[config.mk]
export PLATFORM = asap7
export DESIGN_NAME = gc_analog_mapper
export DESIGN_NICKNAME = d
export VERILOG_FILES = /design/src/rtl/gc_analog_mapper.sv
export SDC_FILE = /design/constraint.sdc
export NUM_CORES = 1
export LEC_CHECK = 0
export ABC_CLOCK_PERIOD_IN_PS = 920
export BUFFER_PORTS_ARGS = -buffer_cell BUFx2_ASAP7_75t_R
export CORE_ASPECT_RATIO = 1.25
export CORE_MARGIN = 2
export CORE_UTILIZATION = 61
export CORNER = TC
export CTS_CLUSTER_DIAMETER = 8
export DETAILED_ROUTE_END_ITERATION = 7
export GPL_ROUTABILITY_DRIVEN = 0
export GPL_TIMING_DRIVEN = 0
export PLACE_DENSITY = 0.81
export SLEW_MARGIN = 40
export SYNTH_ARGS = -nofsm -noshare
export SYNTH_HDL_FRONTEND = slang
export SYNTH_SLANG_ARGS = --single-unit
[constraint.sdc]
# times in ps, capacitances in fF
create_clock -name clk -period 920 [get_ports clk]
set_clock_uncertainty 20 [all_clocks]
set_input_delay 46 -clock clk [delete_from_list [all_inputs] [get_ports clk]]
set_output_delay 46 -clock clk [all_outputs]
set_load 2 [all_outputs]
[src/rtl/gc_analog_mapper.sv]
// gc_analog_mapper
// GameCube-to-N64 analog conversion stage. Captures the neutral stick
// position on a calibration frame. Then converts every polled frame into
// signed N64 stick values (centered, deadzoned, scaled, clamped) and
// C-button bits with hysteresis. Uses a three-stage pipeline.
//
// Ports:
//   clk, rst_n                      clock, asynchronous active-low reset
//   in_valid                        one-cycle strobe, axis inputs hold a poll
//   stick_x, stick_y                main-stick raw axes (unsigned, IN_W)
//   cstick_x, cstick_y              C-stick raw axes (unsigned, IN_W)
//   recal_req                       one-cycle request to re-enter calibration
//   out_x, out_y                    signed N64 stick values (OUT_W)
//   c_left, c_right, c_up, c_down   C-button states
//   out_word                        {c_down, c_up, c_left, c_right, out_x, out_y}
//   out_valid                       one-cycle strobe, outputs updated
//   cal_done                        centers captured since reset / recal
module gc_analog_mapper #(
    parameter int IN_W        = 8,
    parameter int OUT_W       = 8,
    parameter int SCALE_NUM   = 25,
    parameter int SCALE_SHIFT = 5,
    parameter int DEADZONE    = 2,
    parameter int LIMIT       = 100,
    parameter int C_ON        = 72,
    parameter int C_OFF       = 56,
    parameter int CAL_WIN     = 24
) (
    input  logic                 clk,
    input  logic                 rst_n,
    input  logic                 in_valid,
    input  logic [IN_W-1:0]      stick_x,
    input  logic [IN_W-1:0]      stick_y,
    input  logic [IN_W-1:0]      cstick_x,
    input  logic [IN_W-1:0]      cstick_y,
    input  logic                 recal_req,
    output logic [OUT_W-1:0]     out_x,
    output logic [OUT_W-1:0]     out_y,
    output logic                 c_left,
    output logic                 c_right,
    output logic                 c_up,
    output logic                 c_down,
    output logic [2*OUT_W+3:0]   out_word,
    output logic                 out_valid,
    output logic                 cal_done
);

    // Product width leaves room for any 16-bit scale numerator.
    localparam int PROD_W = IN_W + 1 + 16;

    localparam logic [IN_W-1:0]          MID    = {1'b1, {(IN_W-1){1'b0}}};
    localparam logic signed [IN_W:0]     MID_S  = $signed({1'b0, MID});
    localparam logic signed [IN_W:0]     WIN_S  = (IN_W+1)'(CAL_WIN);
    localparam logic signed [IN_W:0]     DZ_S   = (IN_W+1)'(DEADZONE);
    localparam logic signed [IN_W:0]     CON_S  = (IN_W+1)'(C_ON);
    localparam logic signed [IN_W:0]     COFF_S = (IN_W+1)'(C_OFF);
    localparam logic signed [PROD_W-1:0] SCL_S  = PROD_W'(SCALE_NUM);
    localparam logic signed [PROD_W-1:0] LIM_S  = PROD_W'(LIMIT);

    typedef enum logic [0:0] {
        ST_CAL = 1'b0,
        ST_RUN = 1'b1
    } state_t;

    // Signed deviation of a raw axis from a center.
    function automatic logic signed [IN_W:0] dev(input logic [IN_W-1:0] raw,
                                                 input logic [IN_W-1:0] ctr);
        return $signed({1'b0, raw}) - $signed({1'b0, ctr});
    endfunction

    // Raw axis close enough to the nominal midpoint to be a calibration sample.
    function automatic logic in_win(input logic [IN_W-1:0] raw);
        logic signed [IN_W:0] d;
        d = $signed({1'b0, raw}) - MID_S;
        return (d <= WIN_S) && (d >= -WIN_S);
    endfunction

    // Small main-stick deviations snap to zero.
    function automatic logic signed [IN_W:0] dead(input logic signed [IN_W:0] d);
        if ((d <= DZ_S) && (d >= -DZ_S)) begin
            return '0;
        end else begin
            return d;
        end
    endfunction

    // Gain stage; arithmetic shift floors toward minus infinity.
    function automatic logic signed [PROD_W-1:0] scale(input logic signed [IN_W:0] d);
        logic signed [PROD_W-1:0] prod;
        prod = PROD_W'(d) * SCL_S;
        return prod >>> SCALE_SHIFT;
    endfunction

    // Saturate to +/-LIMIT, then keep the low OUT_W bits.
    function automatic logic [OUT_W-1:0] clamp(input logic signed [PROD_W-1:0] v);
        if (v > LIM_S) begin
            return OUT_W'(LIM_S);
        end else if (v < -LIM_S) begin
            return OUT_W'(-LIM_S);
        end else begin
            return OUT_W'(v);
        end
    endfunction

    // C-button pair {negative side, positive side} with hysteresis.
    // Pressing one side releases the other; release needs |d| < C_OFF.
    function automatic logic [1:0] hyst(input logic signed [IN_W:0] d,
                                        input logic [1:0] cur);
        if (d >= CON_S) begin
            return 2'b01;
        end else if (d <= -CON_S) begin
            return 2'b10;
        end else if ((d < COFF_S) && (d > -COFF_S)) begin
            return 2'b00;
        end else begin
            return cur;
        end
    endfunction

    state_t          state_r, state_s;
    logic            cal_done_r, cal_done_s;
    logic            capture_s;
    logic [IN_W-1:0] ctr_sx_r, ctr_sy_r, ctr_cx_r, ctr_cy_r;
    logic [IN_W-1:0] ctr_sx_s, ctr_sy_s, ctr_cx_s, ctr_cy_s;

    logic                 s1_valid_r;
    logic signed [IN_W:0] s1_dx_r, s1_dy_r, s1_cx_r, s1_cy_r;

    logic                     s2_valid_r;
    logic signed [PROD_W-1:0] s2_x_r, s2_y_r;
    logic signed [IN_W:0]     s2_cx_r, s2_cy_r;

    logic [OUT_W-1:0] out_x_r, out_y_r;
    logic             c_left_r, c_right_r, c_up_r, c_down_r;
    logic             out_valid_r;
    logic [1:0]       hx_s, hy_s;

    // Calibration decision, next state and the centers this frame uses.
    // A recal request is honoured before judging a same-cycle frame.
    always_comb begin
        capture_s  = in_valid && ((state_r == ST_CAL) || recal_req) &&
                     in_win(stick_x) && in_win(stick_y) &&
                     in_win(cstick_x) && in_win(cstick_y);
        state_s    = state_r;
        cal_done_s = cal_done_r;
        case (state_r)
            ST_CAL: begin
                if (capture_s) begin
                    state_s    = ST_RUN;
                    cal_done_s = 1'b1;
                end else begin
                    state_s    = ST_CAL;
                    cal_done_s = 1'b0;
                end
            end
            ST_RUN: begin
                if (recal_req && !capture_s) begin
                    state_s    = ST_CAL;
                    cal_done_s = 1'b0;
                end else begin
                    state_s    = ST_RUN;
                    cal_done_s = 1'b1;
                end
            end
            default: begin
                state_s    = ST_CAL;
                cal_done_s = 1'b0;
            end
        endcase
        if (capture_s) begin
            ctr_sx_s = stick_x;
            ctr_sy_s = stick_y;
            ctr_cx_s = cstick_x;
            ctr_cy_s = cstick_y;
        end else begin
            ctr_sx_s = ctr_sx_r;
            ctr_sy_s = ctr_sy_r;
            ctr_cx_s = ctr_cx_r;
            ctr_cy_s = ctr_cy_r;
        end
    end

    // State, calibration flag and center registers.
    always_ff @(posedge clk or negedge rst_n) begin
        if (!rst_n) begin
            state_r    <= ST_CAL;
            cal_done_r <= 1'b0;
            ctr_sx_r   <= MID;
            ctr_sy_r   <= MID;
            ctr_cx_r   <= MID;
            ctr_cy_r   <= MID;
        end else begin
            state_r    <= state_s;
            cal_done_r <= cal_done_s;
            ctr_sx_r   <= ctr_sx_s;
            ctr_sy_r   <= ctr_sy_s;
            ctr_cx_r   <= ctr_cx_s;
            ctr_cy_r   <= ctr_cy_s;
        end
    end

    // Stage 1: center deviations, deadzone on the main stick only.
    always_ff @(posedge clk or negedge rst_n) begin
        if (!rst_n) begin
            s1_valid_r <= 1'b0;
            s1_dx_r    <= '0;
            s1_dy_r    <= '0;
            s1_cx_r    <= '0;
            s1_cy_r    <= '0;
        end else begin
            s1_valid_r <= in_valid;
            s1_dx_r    <= dead(dev(stick_x, ctr_sx_s));
            s1_dy_r    <= dead(dev(stick_y, ctr_sy_s));
            s1_cx_r    <= dev(cstick_x, ctr_cx_s);
            s1_cy_r    <= dev(cstick_y, ctr_cy_s);
        end
    end

    // Stage 2: gain; C-stick deviations ride along unchanged.
    always_ff @(posedge clk or negedge rst_n) begin
        if (!rst_n) begin
            s2_valid_r <= 1'b0;
            s2_x_r     <= '0;
            s2_y_r     <= '0;
            s2_cx_r    <= '0;
            s2_cy_r    <= '0;
        end else begin
            s2_valid_r <= s1_valid_r;
            s2_x_r     <= scale(s1_dx_r);
            s2_y_r     <= scale(s1_dy_r);
            s2_cx_r    <= s1_cx_r;
            s2_cy_r    <= s1_cy_r;
        end
    end

    // Next C-button pairs from the current state and the stage-2 deviation.
    always_comb begin
        hx_s = hyst(s2_cx_r, {c_left_r, c_right_r});
        hy_s = hyst(s2_cy_r, {c_up_r, c_down_r});
    end

    // Stage 3: clamp and register outputs; values hold between strobes.
    always_ff @(posedge clk or negedge rst_n) begin
        if (!rst_n) begin
            out_valid_r <= 1'b0;
            out_x_r     <= '0;
            out_y_r     <= '0;
            c_left_r    <= 1'b0;
            c_right_r   <= 1'b0;
            c_up_r      <= 1'b0;
            c_down_r    <= 1'b0;
        end else begin
            out_valid_r <= s2_valid_r;
            if (s2_valid_r) begin
                out_x_r   <= clamp(s2_x_r);
                out_y_r   <= clamp(s2_y_r);
                c_left_r  <= hx_s[1];
                c_right_r <= hx_s[0];
                c_up_r    <= hy_s[1];
                c_down_r  <= hy_s[0];
            end else begin
                out_x_r   <= out_x_r;
                out_y_r   <= out_y_r;
                c_left_r  <= c_left_r;
                c_right_r <= c_right_r;
                c_up_r    <= c_up_r;
                c_down_r  <= c_down_r;
            end
        end
    end

    assign out_x     = out_x_r;
    assign out_y     = out_y_r;
    assign c_left    = c_left_r;
    assign c_right   = c_right_r;
    assign c_up      = c_up_r;
    assign c_down    = c_down_r;
    assign out_valid = out_valid_r;
    assign cal_done  = cal_done_r;
    assign out_word  = {c_down_r, c_up_r, c_left_r, c_right_r, out_x_r, out_y_r};

endmodule

## After elaboration in Yosys (flattened, before gate mapping)

Index checks and enable logic that the tools add are counted.

| operators by class | value |
|---|---|
| muxes and demuxes | 19 |
| reductions and logical operators | 20 |
| bitwise operators | 1 |
| multiply operators | 2 |
| $add $sub $neg | 8 |
| $lt $le $gt $ge | 24 |

Operator list:

| operator | number |
|---|---|
| $mux W8 | 8 |
| $ge A9 B6 Y1 const B | 4 |
| $le A9 B6 Y1 const B | 4 |
| $sub A8 B8 Y9 | 4 |
| $sub A8 B8 Y9 const B | 4 |
| $mul A9 B6 Y15 const B | 2 |
| $gt A10 B8 Y1 const B | 2 |
| $lt A10 B8 Y1 const B | 2 |
| $ge A9 B2 Y1 const B | 2 |
| $ge A9 B8 Y1 const B | 2 |
| $gt A9 B7 Y1 const B | 2 |
| $le A9 B3 Y1 const B | 2 |
| $le A9 B8 Y1 const B | 2 |
| $lt A9 B7 Y1 const B | 2 |
| $mux W9 | 2 |
| $logic_and A1 B1 Y1 | 14 |
| $mux W2 | 6 |
| $reduce_bool A3 Y1 | 2 |
| $reduce_and A2 Y1 | 2 |
| $mux W1 | 2 |
| $pmux W1 S2 | 1 |
| $logic_not A1 Y1 | 1 |
| $logic_or A1 B1 Y1 | 1 |
| $not A1 Y1 | 1 |

| storage, ports and cells | value |
|---|---|
| output and inout port bits | 42 |
| logic and storage cells | 96 |
| register bits after elaboration | 130 |
| input port bits | 36 |

## Longest topological paths before layout

Gate-level depths: netlist of the first run.

| logic depth | value |
|---|---|
| word-level depth | 12 |
| gate-level depth with buffers | 21 |

## Worst setup path before layout of the first run

Ideal clock, no wire load.

| timing path | value |
|---|---|
| path kind | in2reg |
| start point | input stick_y[7] |
| end point | register s1_dy_r[6] |
| setup time | 8.2 ps |
| arrival time | 740.0 ps |
| stages on the path | 21 |
| buffers on the path | 6 |
| path slack | 151.8 ps |
| data required time | 891.8 ps |
| cells stage by stage | BUFx3 OA21x2 OR3x1 OR3x1 OR3x2 BUFx6f BUFx2 BUFx2 BUFx2 BUFx2 OA21x2 FAx1 INVx1 OR5x1 AND4x1 NAND3x1 OA211x2 XNOR2x2 OR4x1 OA33x2 AND2x2 |

| between the ends | value |
|---|---|
| word-level cells in the longest chain between the ends | 11 |
| elaborated cells on any way between the ends | 13 |
| classes of those cells | 2 x add/sub; 4 x order compare; 2 x mux; 5 x reduce/logical |

Ends and longest elaborated chain:

| element | line | RTL |
|---|---|---|
| from (decl) | 33 | `input logic [IN_W-1:0] stick_y,` |
| $sub A8 B8 Y9 * | 74 | `d = $signed({1'b0, raw}) - MID_S;` |
| $le A9 B6 Y1 or $ge A9 B6 Y1 (tied branches) | 75 | `return (d <= WIN_S) && (d >= -WIN_S);` |
| $logic_and A1 B1 Y1 * | 75 |  |
| $logic_and A1 B1 Y1 * (2 in a row) | 142 | `in_win(stick_x) && in_win(stick_y) &&` |
| $logic_and A1 B1 Y1 * | 143 | `in_win(cstick_x) && in_win(cstick_y);` |
| $mux W8 * | 170 | `if (capture_s) begin` |
| net ctr_sy_s[1] | 124 | `logic [IN_W-1:0] ctr_sx_s, ctr_sy_s, ctr_cx_s, ctr_cy_s;` |
| $sub A8 B8 Y9 * | 68 | `return $signed({1'b0, raw}) - $signed({1'b0, ctr});` |
| $le A9 B3 Y1 or $ge A9 B2 Y1 (tied branches) | 80 | `if ((d <= DZ_S) && (d >= -DZ_S)) begin` |
| $logic_and A1 B1 Y1 | 80 |  |
| $mux W9 * | 80 |  |
| to (signal assigned) | 213 | `s1_dy_r <= dead(dev(stick_y, ctr_sy_s));` |
| to (decl) | 127 | `logic signed [IN_W:0] s1_dx_r, s1_dy_r, s1_cx_r, s1_cy_r;` |

Mark *: on every way through the listed nets, which the timed path passes. The rest lies on a longest branch.
A chain may end at the register's enable or synchronous reset.

==> reports/results.txt, run 1 <==
Outcome: completed
Slowest stage delay, CP: 72 ps
Setup Viol. Count Final: 0
Synth area leaders: DFFASRHQNx1 (41%), XNOR2x2 (6.6%), OA21x2 (4.8%)
Crit-path slowest cell: DFFASRHQNx1
Post-synthesis adder-cell area fraction: 5.819%
Critical path class: reg2reg
Delay-heaviest family, CP: simple AND/OR/NAND/NOR gates
M4 Use GR: 2.355%
Most used cell, CP: BUFx2
Root buffer cell: BUFx4
Core area: 191.1 sq um
Die Area: 323.0 sq um
Post-layout util: 75.71%
Post-synthesis simple-gate area fraction: 18.86%
Synth Warn #: 1
First-pass iteration count of the detailed router: 4
Number of I/O port buffers: 70
Clock latency on the worst-skew pair: 84 ps
Wl on M2: 662 um
Setup crit start kind: flip-flop
Asr flop ratio synth: 100.0%
Site row count: 57
Synth top area share: 40.85%
RSZ-0062 raised after global routing: no
Number of CTS-inserted buffers: 17
Worst-margin pin slew: 142.3 ps
Post-DR wirelength/cell: 1.696 um
Area growth syn-to-layout: 21.85%
Area occupied by registers: 48.52 sq um
Mapped cell area: 118.8 sq um
M4 WL: 185 um
Final nets: 1175
CTS tree: done
GRT M2 Usage: 15.41%
Post-synthesis xor/xnor area fraction: 9.747%
Hold_buf cts: 70
Maximum VDD drop: 0.001378 V
DRC violations left: 0
Compound-Gate Fraction of Synth Area: 16.83%
Max-slew headroom: 55.53%
Critical Path End Type: flip-flop
PD cells: 4167 nW/um^2
Die height: 19.60 um
HPWL after detailed placement: 1.631 mm
Static leakage: 106.6 nW
Main combinational cell family by area after synthesis: simple AND/OR/NAND/NOR gates
Vias in the first global route: 7556
Footprint of the multi-input gates: 60.87 sq um
Final min period: 856.0 ps
Final-report max-slew violation count: 0
Grt peak-use layer: M3
Top-count cell post-synth: DFFASRHQNx1
First-pass GRT wire length: 3.489 mm
Gr usage total: 8.122%
Sequential area share after synthesis: 40.85%
Largest net degree at the start of global routing: 52
Final WS setup: 64.00 ps
Initial Util: 62.14%
Setup TNS: 0 ps
1st-iter DRT viols: 180
Max-cap viol count: 0
CTS Sinks: 128
CP Cell Sequence: OAI21x1, OR3x1, OR3x1, OR3x2, BUFx6f, BUFx2, BUFx2, BUFx2, BUFx2, OA21x2, FAx1, INVx1, OR5x1, AND4x1, NAND3x1, OA211x2, XNOR2x2, OR4x1, OA33x2, AND2x2
Post-synth top cells: DFFASRHQNx1 (128), INVx1 (114), NAND2x1 (58), OA21x2 (56), BUFx2 (52)
Pre-CTS WS: 59.44 ps
Post-DRT Antenna Nets: 0
Worst hold path type: in2reg
WP data arrival: 912 ps
Fill cell count: 927
Clock transition at the registers of the reported paths: 16 ps
Total grt overflow: 0
WL M3: 1.200 mm
Post-Synthesis Cells: 829
# resized after CTS: 0
Final Cycle Share: 93.04%
Post-synth cell types: 43
Final WL: 2.111 mm
Final hold violations: 0
Vias per Instance: 6.442
H-tree levels: 4
Ys flop type: DFFASRHQNx1
Avg Cell Area, Syn: 0.1433 sq um
Setup repair bufs after CTS: 0
Buf/Inv on CP: 6
Bufs on Longest Clock Path: 2
Via count: 8020
Fmax: 1168 MHz
Top Ports: 78
Chip Width: 16.48 um
M3 Use GR: 19.04%
Crit path required time: 976 ps
Diode count: 0
Flops & latches, synth: 128
Peak fanout along the critical path: 10
Cell taking the most area after synthesis: DFFASRHQNx1
Share of layout cells above drive strength 1: 40.41%
## registers in the layout, indices dropped and copies added (netlist names), 9 cells and up
register and flops:
s2_cy_r 9, s2_x_r 9, s1_cy_r 9, s2_cx_r 9
s1_dx_r 9, s2_y_r 9, s1_dy_r 9, s1_cx_r 9
## worst reg2reg max path: cells and delay by family (launching register included)
kind	cells	stage delay [ps]
buf+inv	6	215
simple gates	8	301
flops	1	72
fa+ha+maj	1	47
xor+xnor	1	39
compound gates	4	154
## report_power, final
group	internal (W)	switching, W
registers	0.000188	0.0000204
logic	0.000119	0.000107
clock network	0.0000900	0.0000786
total	0.000397	0.000206
## per-layer routing
metal	share of wire, %	vias to the layer above
M1	-	3132
M2	31	4405
M3	57	420
M4	8.8	63
M5	3.0	0
M6	0	0
M7	0	-
## kinds of logic after synthesis
logic type | count (synthesis)
buffers and inverters | 171
DFF | 128
AOI/OAI and AO/OA | 172
adders and majority gates | 41
other | 1
and+or+nand+nor | 244
xor gates and xnor gates | 72
## final timing paths
kind / startpoint / to / slack [ps] / cells after the start
worst max-delay path: cal_done$_DFF_PN0_ / s1_dy_r[6]$_DFF_PN0_ / 64 / 20
worst min-delay path: cstick_y[0] / ctr_cy_r[0]$_DFF_PN0_ / 5 / 4
worst max register to register: cal_done$_DFF_PN0_ / s1_dy_r[6]$_DFF_PN0_ / 64 / 20
worst min register to register: s1_cy_r[5]$_DFF_PN0_ / s2_cy_r[5]$_DFF_PN0_ / 22 / 1
max in group asynchronous: rst_n / ctr_cy_r[7]$_DFF_PN1_ / 700 / 6
min in group asynchronous: rst_n / ctr_cx_r[6]$_DFF_PN0_ / 6 / 4
## per-stage QoR
stage	cell area [sq um]	cells	power (W)	hold WS (ps)
6_report	144.7	1245	0.0006031	5.116
5_1_grt	144.7	1245	0.0006243	1.555
4_1_cts	144.6	1244	0.0006057	0.1946
3_5_place_dp	133.7	1142	0.0004339	26.14
3_3_place_gp	132.8	1140	0.0004299	26.63
2_1_floorplan	124.3	956	0.0003927	-0.6676
## layout by cell type, fill, tap and decap left out, types with 8 or more instances in the layout
cell         count
XOR2x2          21
INVx1          114
OR3x1           39
OA21x2          56
XNOR2x2         49
BUFx2          192
FAx1            21
OAI22x1          8
AND4x1          10
BUFx10          17
NOR2x1          21
OA211x2         10
MAJx2           20
OR2x2           15
NAND2x1         58
AND3x1          34
OR4x1           19
TIEHIx1        128
OAI21x1         18
DFFASRHQNx1    128
AO21x1          41
AND2x2          35
## cell type report
cell class / instances / area share [%]
timing repair buffer: 143 / 7.757
tie: 128 / 3.869
clock inverter: 14 / 1.572
inverter: 114 / 3.445
sequential: 128 / 33.53
buffer: 57 / 3.002
clock buffer: 18 / 2.468
multi-input combinational: 529 / 42.06
tap: 114 / 2.297
Power figures use the tool's default switching activity.
==> run 2: changes to the inputs <==
BUFFER_PORTS_ARGS = default   (was -buffer_cell BUFx2_ASAP7_75t_R)
CORE_MARGIN = default   (was 2)
CORE_UTILIZATION = 64   (was 61)
DONT_BUFFER_PORTS = 1   (was default)
PLACE_DENSITY = 0.8   (was 0.81)
==> reports/results.txt, run 2 (synthesis gave the netlist of run 1 again) <==
Outcome: completed
Max-cap viol count: 0 (unchanged)
Pre-CTS WS: 74.42 ps (+14.97 ps)
Most frequent cells in the layout: BUFx2 (167), DFFASRHQNx1 (128), TIEHIx1 (128), INVx1 (114), NAND2x1 (58)
HPWL after detailed placement: 1.514 mm (-7.1%)
Number of CTS-inserted buffers: 17 (unchanged)
Most used cell, CP: BUFx2
Post-route cell area: 143.2 sq um (-1.0%)
Final WS setup: 69.49 ps (+5.492 ps)
Final WL: 2.259 mm (+7.0%)
Worst-margin pin slew: 119.1 ps (-23.20 ps)
RSZ-0062 raised after global routing: no
Initial Util: 64.65% (+2.5 points)
First-pass GRT wire length: 3.600 mm (+3.2%)
Clock latency on the worst-skew pair: 85 ps (about the same)
PnR Total Power: 0.0005893 W (-2.3%)
CP Cell Sequence: OAI21x1, OR3x1, OR3x1, OR3x2, BUFx6f, BUFx2, BUFx2, BUFx2, BUFx2, OA21x2, FAx1, INVx1, OR5x1, AND4x1, NAND3x1, OA211x2, XNOR2x2, OR4x1, OA33x2, AND2x2
Final hold violations: 0 (unchanged)
1st-iter DRT viols: 208 (+16%)
Chip Width: 14.18 um (-14%)
Crit-path slowest cell: DFFASRHQNx1
Setup Viol. Count Final: 0 (unchanged)
Die Area: 244.4 sq um (-24%)
Final min period: 850.5 ps (-5.492 ps)
Area growth syn-to-layout: 20.60%
Largest net degree at the start of global routing: 125 (+140%)
Gr usage total: 11.42% (+3.3 points)
Diode count: 0 (unchanged)
DRC violations left: 0 (unchanged)
Fmax: 1176 MHz (+0.65%)
WP data arrival: 906 ps (-5 ps)
Vias per Instance: 6.678 (+3.7%)
H-tree levels: 4 (unchanged)
WL M3: 1.283 mm (+6.9%)
Number of I/O port buffers: 0 (-100%)
Setup crit start kind: flip-flop
Final-report max-slew violation count: 0 (unchanged)
Vias in the first global route: 7854 (+3.9%)
Bufs on Longest Clock Path: 2 (unchanged)
Die height: 17.23 um (-12%)
Top Ports: 78 (unchanged)
CTS tree: done
Commonest non-fill, non-tap cell in the layout: BUFx2
M4 WL: 221 um (+19%)
Final Cycle Share: 92.45% (-0.60 points)
Wl on M2: 641 um (-3.2%)
First-pass iteration count of the detailed router: 4 (unchanged)
CTS Sinks: 128 (unchanged)
Placement Cell Area: 127.6 sq um (-4.6%)
Max-slew headroom: 62.78% (+7.2 points)
Via count: 8141 (+1.5%)
Post-DR wirelength/cell: 1.853 um (+9.3%)
Setup repair bufs after CTS: 0 (unchanged)
Crit path required time: 976 ps (about the same)
Hold_ws: 3.517 ps (-1.599 ps)
Worst hold path type: in2reg
Peak fanout along the critical path: 10 (unchanged)
Root buffer cell: BUFx4
R2R setup slack: 69 ps (+5 ps)
PD cells: 4114 nW/um^2 (-1.3%)
Slowest stage delay, CP: 71 ps (about the same)
Maximum VDD drop: 0.001634 V (+19%)
Clock transition at the registers of the reported paths: 17 ps (about the same)
Max Used Layer: M5
Total grt overflow: 0 (unchanged)
Critical path class: reg2reg
Static leakage: 105.5 nW (-1.0%)
Share of layout cells above drive strength 1: 39.11% (-1.3 points)
Setup TNS: 0 ps (unchanged)
Site row count: 56 (-1.8%)
Critical Path End Type: flip-flop
Core area: 183.7 sq um (-3.9%)
Final nets: 1151 (-2.0%)
Post-DRT Antenna Nets: 0 (unchanged)
[run 2: cell types whose count changed in the layout (fill, tap and decap cells not counted), sizes merged]
| cell | delta |
|---|---|
| BUF | -24 |
| INV | -1 |
| CKINVDC | +1 |
[run 2: metrics by stage]
step | cells | util, %
after floorplan | 956 | -
after global placement | 1068 | 69.45
after detailed placement | 1068 | 69.45
after CTS | 1214 | 77.37
after global routing | 1219 | 77.97
final | 1219 | 77.97
[run 2: worst paths after layout]
check                      cells after the start            startpoint                    end
max                                           20    cal_done$_DFF_PN0_   s1_dy_r[7]$_DFF_PN0_
min                                            4           cstick_x[6]  ctr_cx_r[5]$_DFF_PN0_
max reg2reg                                   20    cal_done$_DFF_PN0_   s1_dy_r[7]$_DFF_PN0_
min reg2reg                                    1  s1_cy_r[8]$_DFF_PN0_   s2_cy_r[8]$_DFF_PN0_
max in group asynchronous                      7                 rst_n    s2_y_r[6]$_DFF_PN0_
min in group asynchronous                      5                 rst_n   s1_cx_r[8]$_DFF_PN0_
[run 2: routing by layer]
metal / vias to the layer above / GRT usage, %
M6: 0 / 0
M5: 0 / 4.097
M4: 95 / 3.774
M7: - / 0
M2: 4450 / 20.70
M3: 511 / 26.76
M1: 3085 / -
[run 2: layout make-up]
cell class	count	area, sq um
buffer	57	4.345
clock buffer	18	3.572
clock inverter	14	2.464
fill	829	40.47
inverter	114	4.986
multi-input combinational	529	60.87
sequential	128	48.52
tap	112	3.266
tie	128	5.599
timing repair buffer	119	9.608
[run 2: worst max-delay path, delay by kind of cell, from the launching register on]
kind | cells | cell delay (ps)
AND/OR/NAND/NOR | 8 | 299
XOR/XNOR | 1 | 38
adder cells (fa/ha/maj) | 1 | 45
buffers and inverters | 6 | 207
AO/OA/AOI/OAI | 4 | 150
flip-flops | 1 | 71
[run 2: power by group]
group | internal (W) | switching [W]
registers | 0.000188 | 0.0000211
clock network | 0.0000899 | 0.0000784
logic | 0.000108 | 0.000104
total | 0.000386 | 0.000204
[run 2: timing repair]
action | in CTS | in global routing
setup endpoints to repair | 0 | 0
hold buffers | 114 | 3
hold endpoints to repair | 181 | 3
==> run 3: changes to the inputs <==
RECOVER_POWER = 25   (was default)
==> reports/results.txt, run 3 (synthesis gave the netlist of run 1 again) <==
Worst hold path type: in2reg
Max-slew headroom: 23.23% (-40 points)
Site row count: 56 (unchanged)
Max-cap viol count: 0 (unchanged)
1st-iter DRT viols: 237 (+14%)
Static leakage: 104.6 nW (-0.89%)
Critical Path End Type: flip-flop
Number of CTS-inserted buffers: 17 (unchanged)
R2R Path Start: cal_done$_DFF_PN0_
Maximum VDD drop: 0.001635 V (about the same)
Chip Width: 14.18 um (unchanged)
Crit path required time: 976 ps (about the same)
Footprint of the multi-input gates: 60.87 sq um (unchanged)
Final nets: 1151 (unchanged)
Hold_buf cts: 114 (unchanged)
Peak fanout along the critical path: 10 (unchanged)
Setup crit start kind: flip-flop
R2R setup slack: 69 ps (about the same)
Setup Viol. Count Final: 0 (unchanged)
Bufs on Longest Clock Path: 2 (unchanged)
Final min period: 851.2 ps (+0.7027 ps)
Clock transition at the registers of the reported paths: 17 ps (about the same)
Total grt overflow: 0 (unchanged)
Top Ports: 78 (unchanged)
Via count: 8160 (+0.23%)
RSZ-0062 raised after global routing: no
Final WL: 2.256 mm (-0.13%)
Initial Util: 64.65% (unchanged)
Share of layout cells above drive strength 1: 39.11% (unchanged)
HPWL after detailed placement: 1.514 mm (unchanged)
Gr usage total: 11.42% (unchanged)
First-pass iteration count of the detailed router: 4 (unchanged)
PD cells: 4125 nW/um^2 (+0.27%)
Post-layout util: 77.67% (-0.29 points)
Vias in the first global route: 7854 (unchanged)
Setup TNS: 0 ps (unchanged)
H-tree levels: 4 (unchanged)
Setup repair bufs after CTS: 0 (unchanged)
Root buffer cell: BUFx4
Fill cell count: 833 (+0.48%)
Area occupied by registers: 48.52 sq um (unchanged)
Critical path class: reg2reg
R2R depth: 20 (unchanged)
CTS tree: done
WP data arrival: 907 ps (about the same)
Worst hold path startpoint: cstick_x[6]
Final-report max-slew violation count: 0 (unchanged)
CTS Sinks: 128 (unchanged)
Largest net degree at the start of global routing: 125 (unchanged)
Commonest non-fill, non-tap cell in the layout: BUFx2
Vias per Instance: 6.694 (+0.23%)
Diode count: 0 (unchanged)
Worst r2r dst: s1_dy_r[7]$_DFF_PN0_
Post-DRT Antenna Nets: 0 (unchanged)
Fmax: 1175 MHz (about the same)
Hold path cells: 4 (unchanged)
Most frequent cells in the layout: BUFx2 (169), DFFASRHQNx1 (128), TIEHIx1 (128), INVx1 (114), NAND2x1 (58)
Final hold violations: 0 (unchanged)
Cells after DPL: 1068 (unchanged)
Post-DR wirelength/cell: 1.851 um (-0.13%)
Clock latency on the worst-skew pair: 85 ps (about the same)
First-pass GRT wire length: 3.600 mm (unchanged)
Final Cycle Share: 92.52% (about the same)
Die Area: 244.4 sq um (unchanged)
Die height: 17.23 um (unchanged)
Number of I/O port buffers: 0 (unchanged)
Worst-margin pin slew: 245.7 ps (+126.5 ps)
Hold endpoint: ctr_cx_r[5]$_DFF_PN0_
Area growth syn-to-layout: 20.14%
Outcome: completed
Non-Filler Instances: 1219 (unchanged)
DRC violations left: 0 (unchanged)
Core area: 183.7 sq um (unchanged)
==> run 3: worst max-delay path: stages, from the launching register on <==
cell,delay [ps]
DFFASRHQNx1,71
OAI21x1,15
OR3x1,43
OR3x1,45
OR3x2,48
BUFx6f,27
BUFx2,33
BUFx2,40
BUFx2,45
BUFx2,44
OA21x2,38
FAx1,45
INVx1,18
OR5x1,41
AND4x1,30
NAND3x1,27
OA211x2,40
XNOR2x2,38
OR4x1,36
OA33x2,58
AND2x2,29
==> run 3: routing by layer <==
metal	share of wire [%]	routed length, um	global-route usage (%)	vias up
M7	0	0	0	-
M6	0	0	0	2
M5	5.1	114	4.097	2
M4	9.3	210	3.774	95
M3	57	1282	26.76	493
M2	29	647	20.70	4482
M1	-	-	-	3086
==> run 3: worst max path at each step <==
stage,start,endpoint,depth (start not counted)
2_1_floorplan,stick_y[7],s1_dy_r[6]$_DFF_PN0_,21
3_3_place_gp,stick_y[3],s1_dy_r[6]$_DFF_PN0_,21
3_5_place_dp,stick_y[7],s1_dy_r[7]$_DFF_PN0_,21
4_1_cts,cal_done$_DFF_PN0_,s1_dy_r[7]$_DFF_PN0_,20
5_1_grt,cal_done$_DFF_PN0_,s1_dy_r[7]$_DFF_PN0_,20
6_report,cal_done$_DFF_PN0_,s1_dy_r[7]$_DFF_PN0_,20
==> run 3: layout make-up <==
cell class              count  area share (%)
well taps                 112           2.289
clock inverters            14           1.727
multi-input cells         529           42.66
plain buffers              57           3.045
flip-flops and latches    128           34.00
tie cells                 128           3.924
inverters                 114           3.494
clock buffers              18           2.503
repair buffers            119           6.355
==> run 3: power by group <==
group	total [W]	switching [W]	internal, W
Sequential	0.000209	0.0000211	0.000188
Clock	0.000168	0.0000785	0.0000899
Combinational	0.000211	0.000104	0.000107
==> run 3: through the flow <==
stage	total power (W)	hold WS, ps	area [sq um]	setup WS (ps)
detailed placement	0.0004083	7.045	127.6	74.42
global route	0.0006060	-0.2323	142.7	43.57
finish	0.0005887	3.643	142.7	68.79
floorplan	0.0003927	-0.6676	124.3	151.8
CTS	0.0005877	0.2875	142.1	83.22
global placement	0.0004052	7.989	127.6	79.97
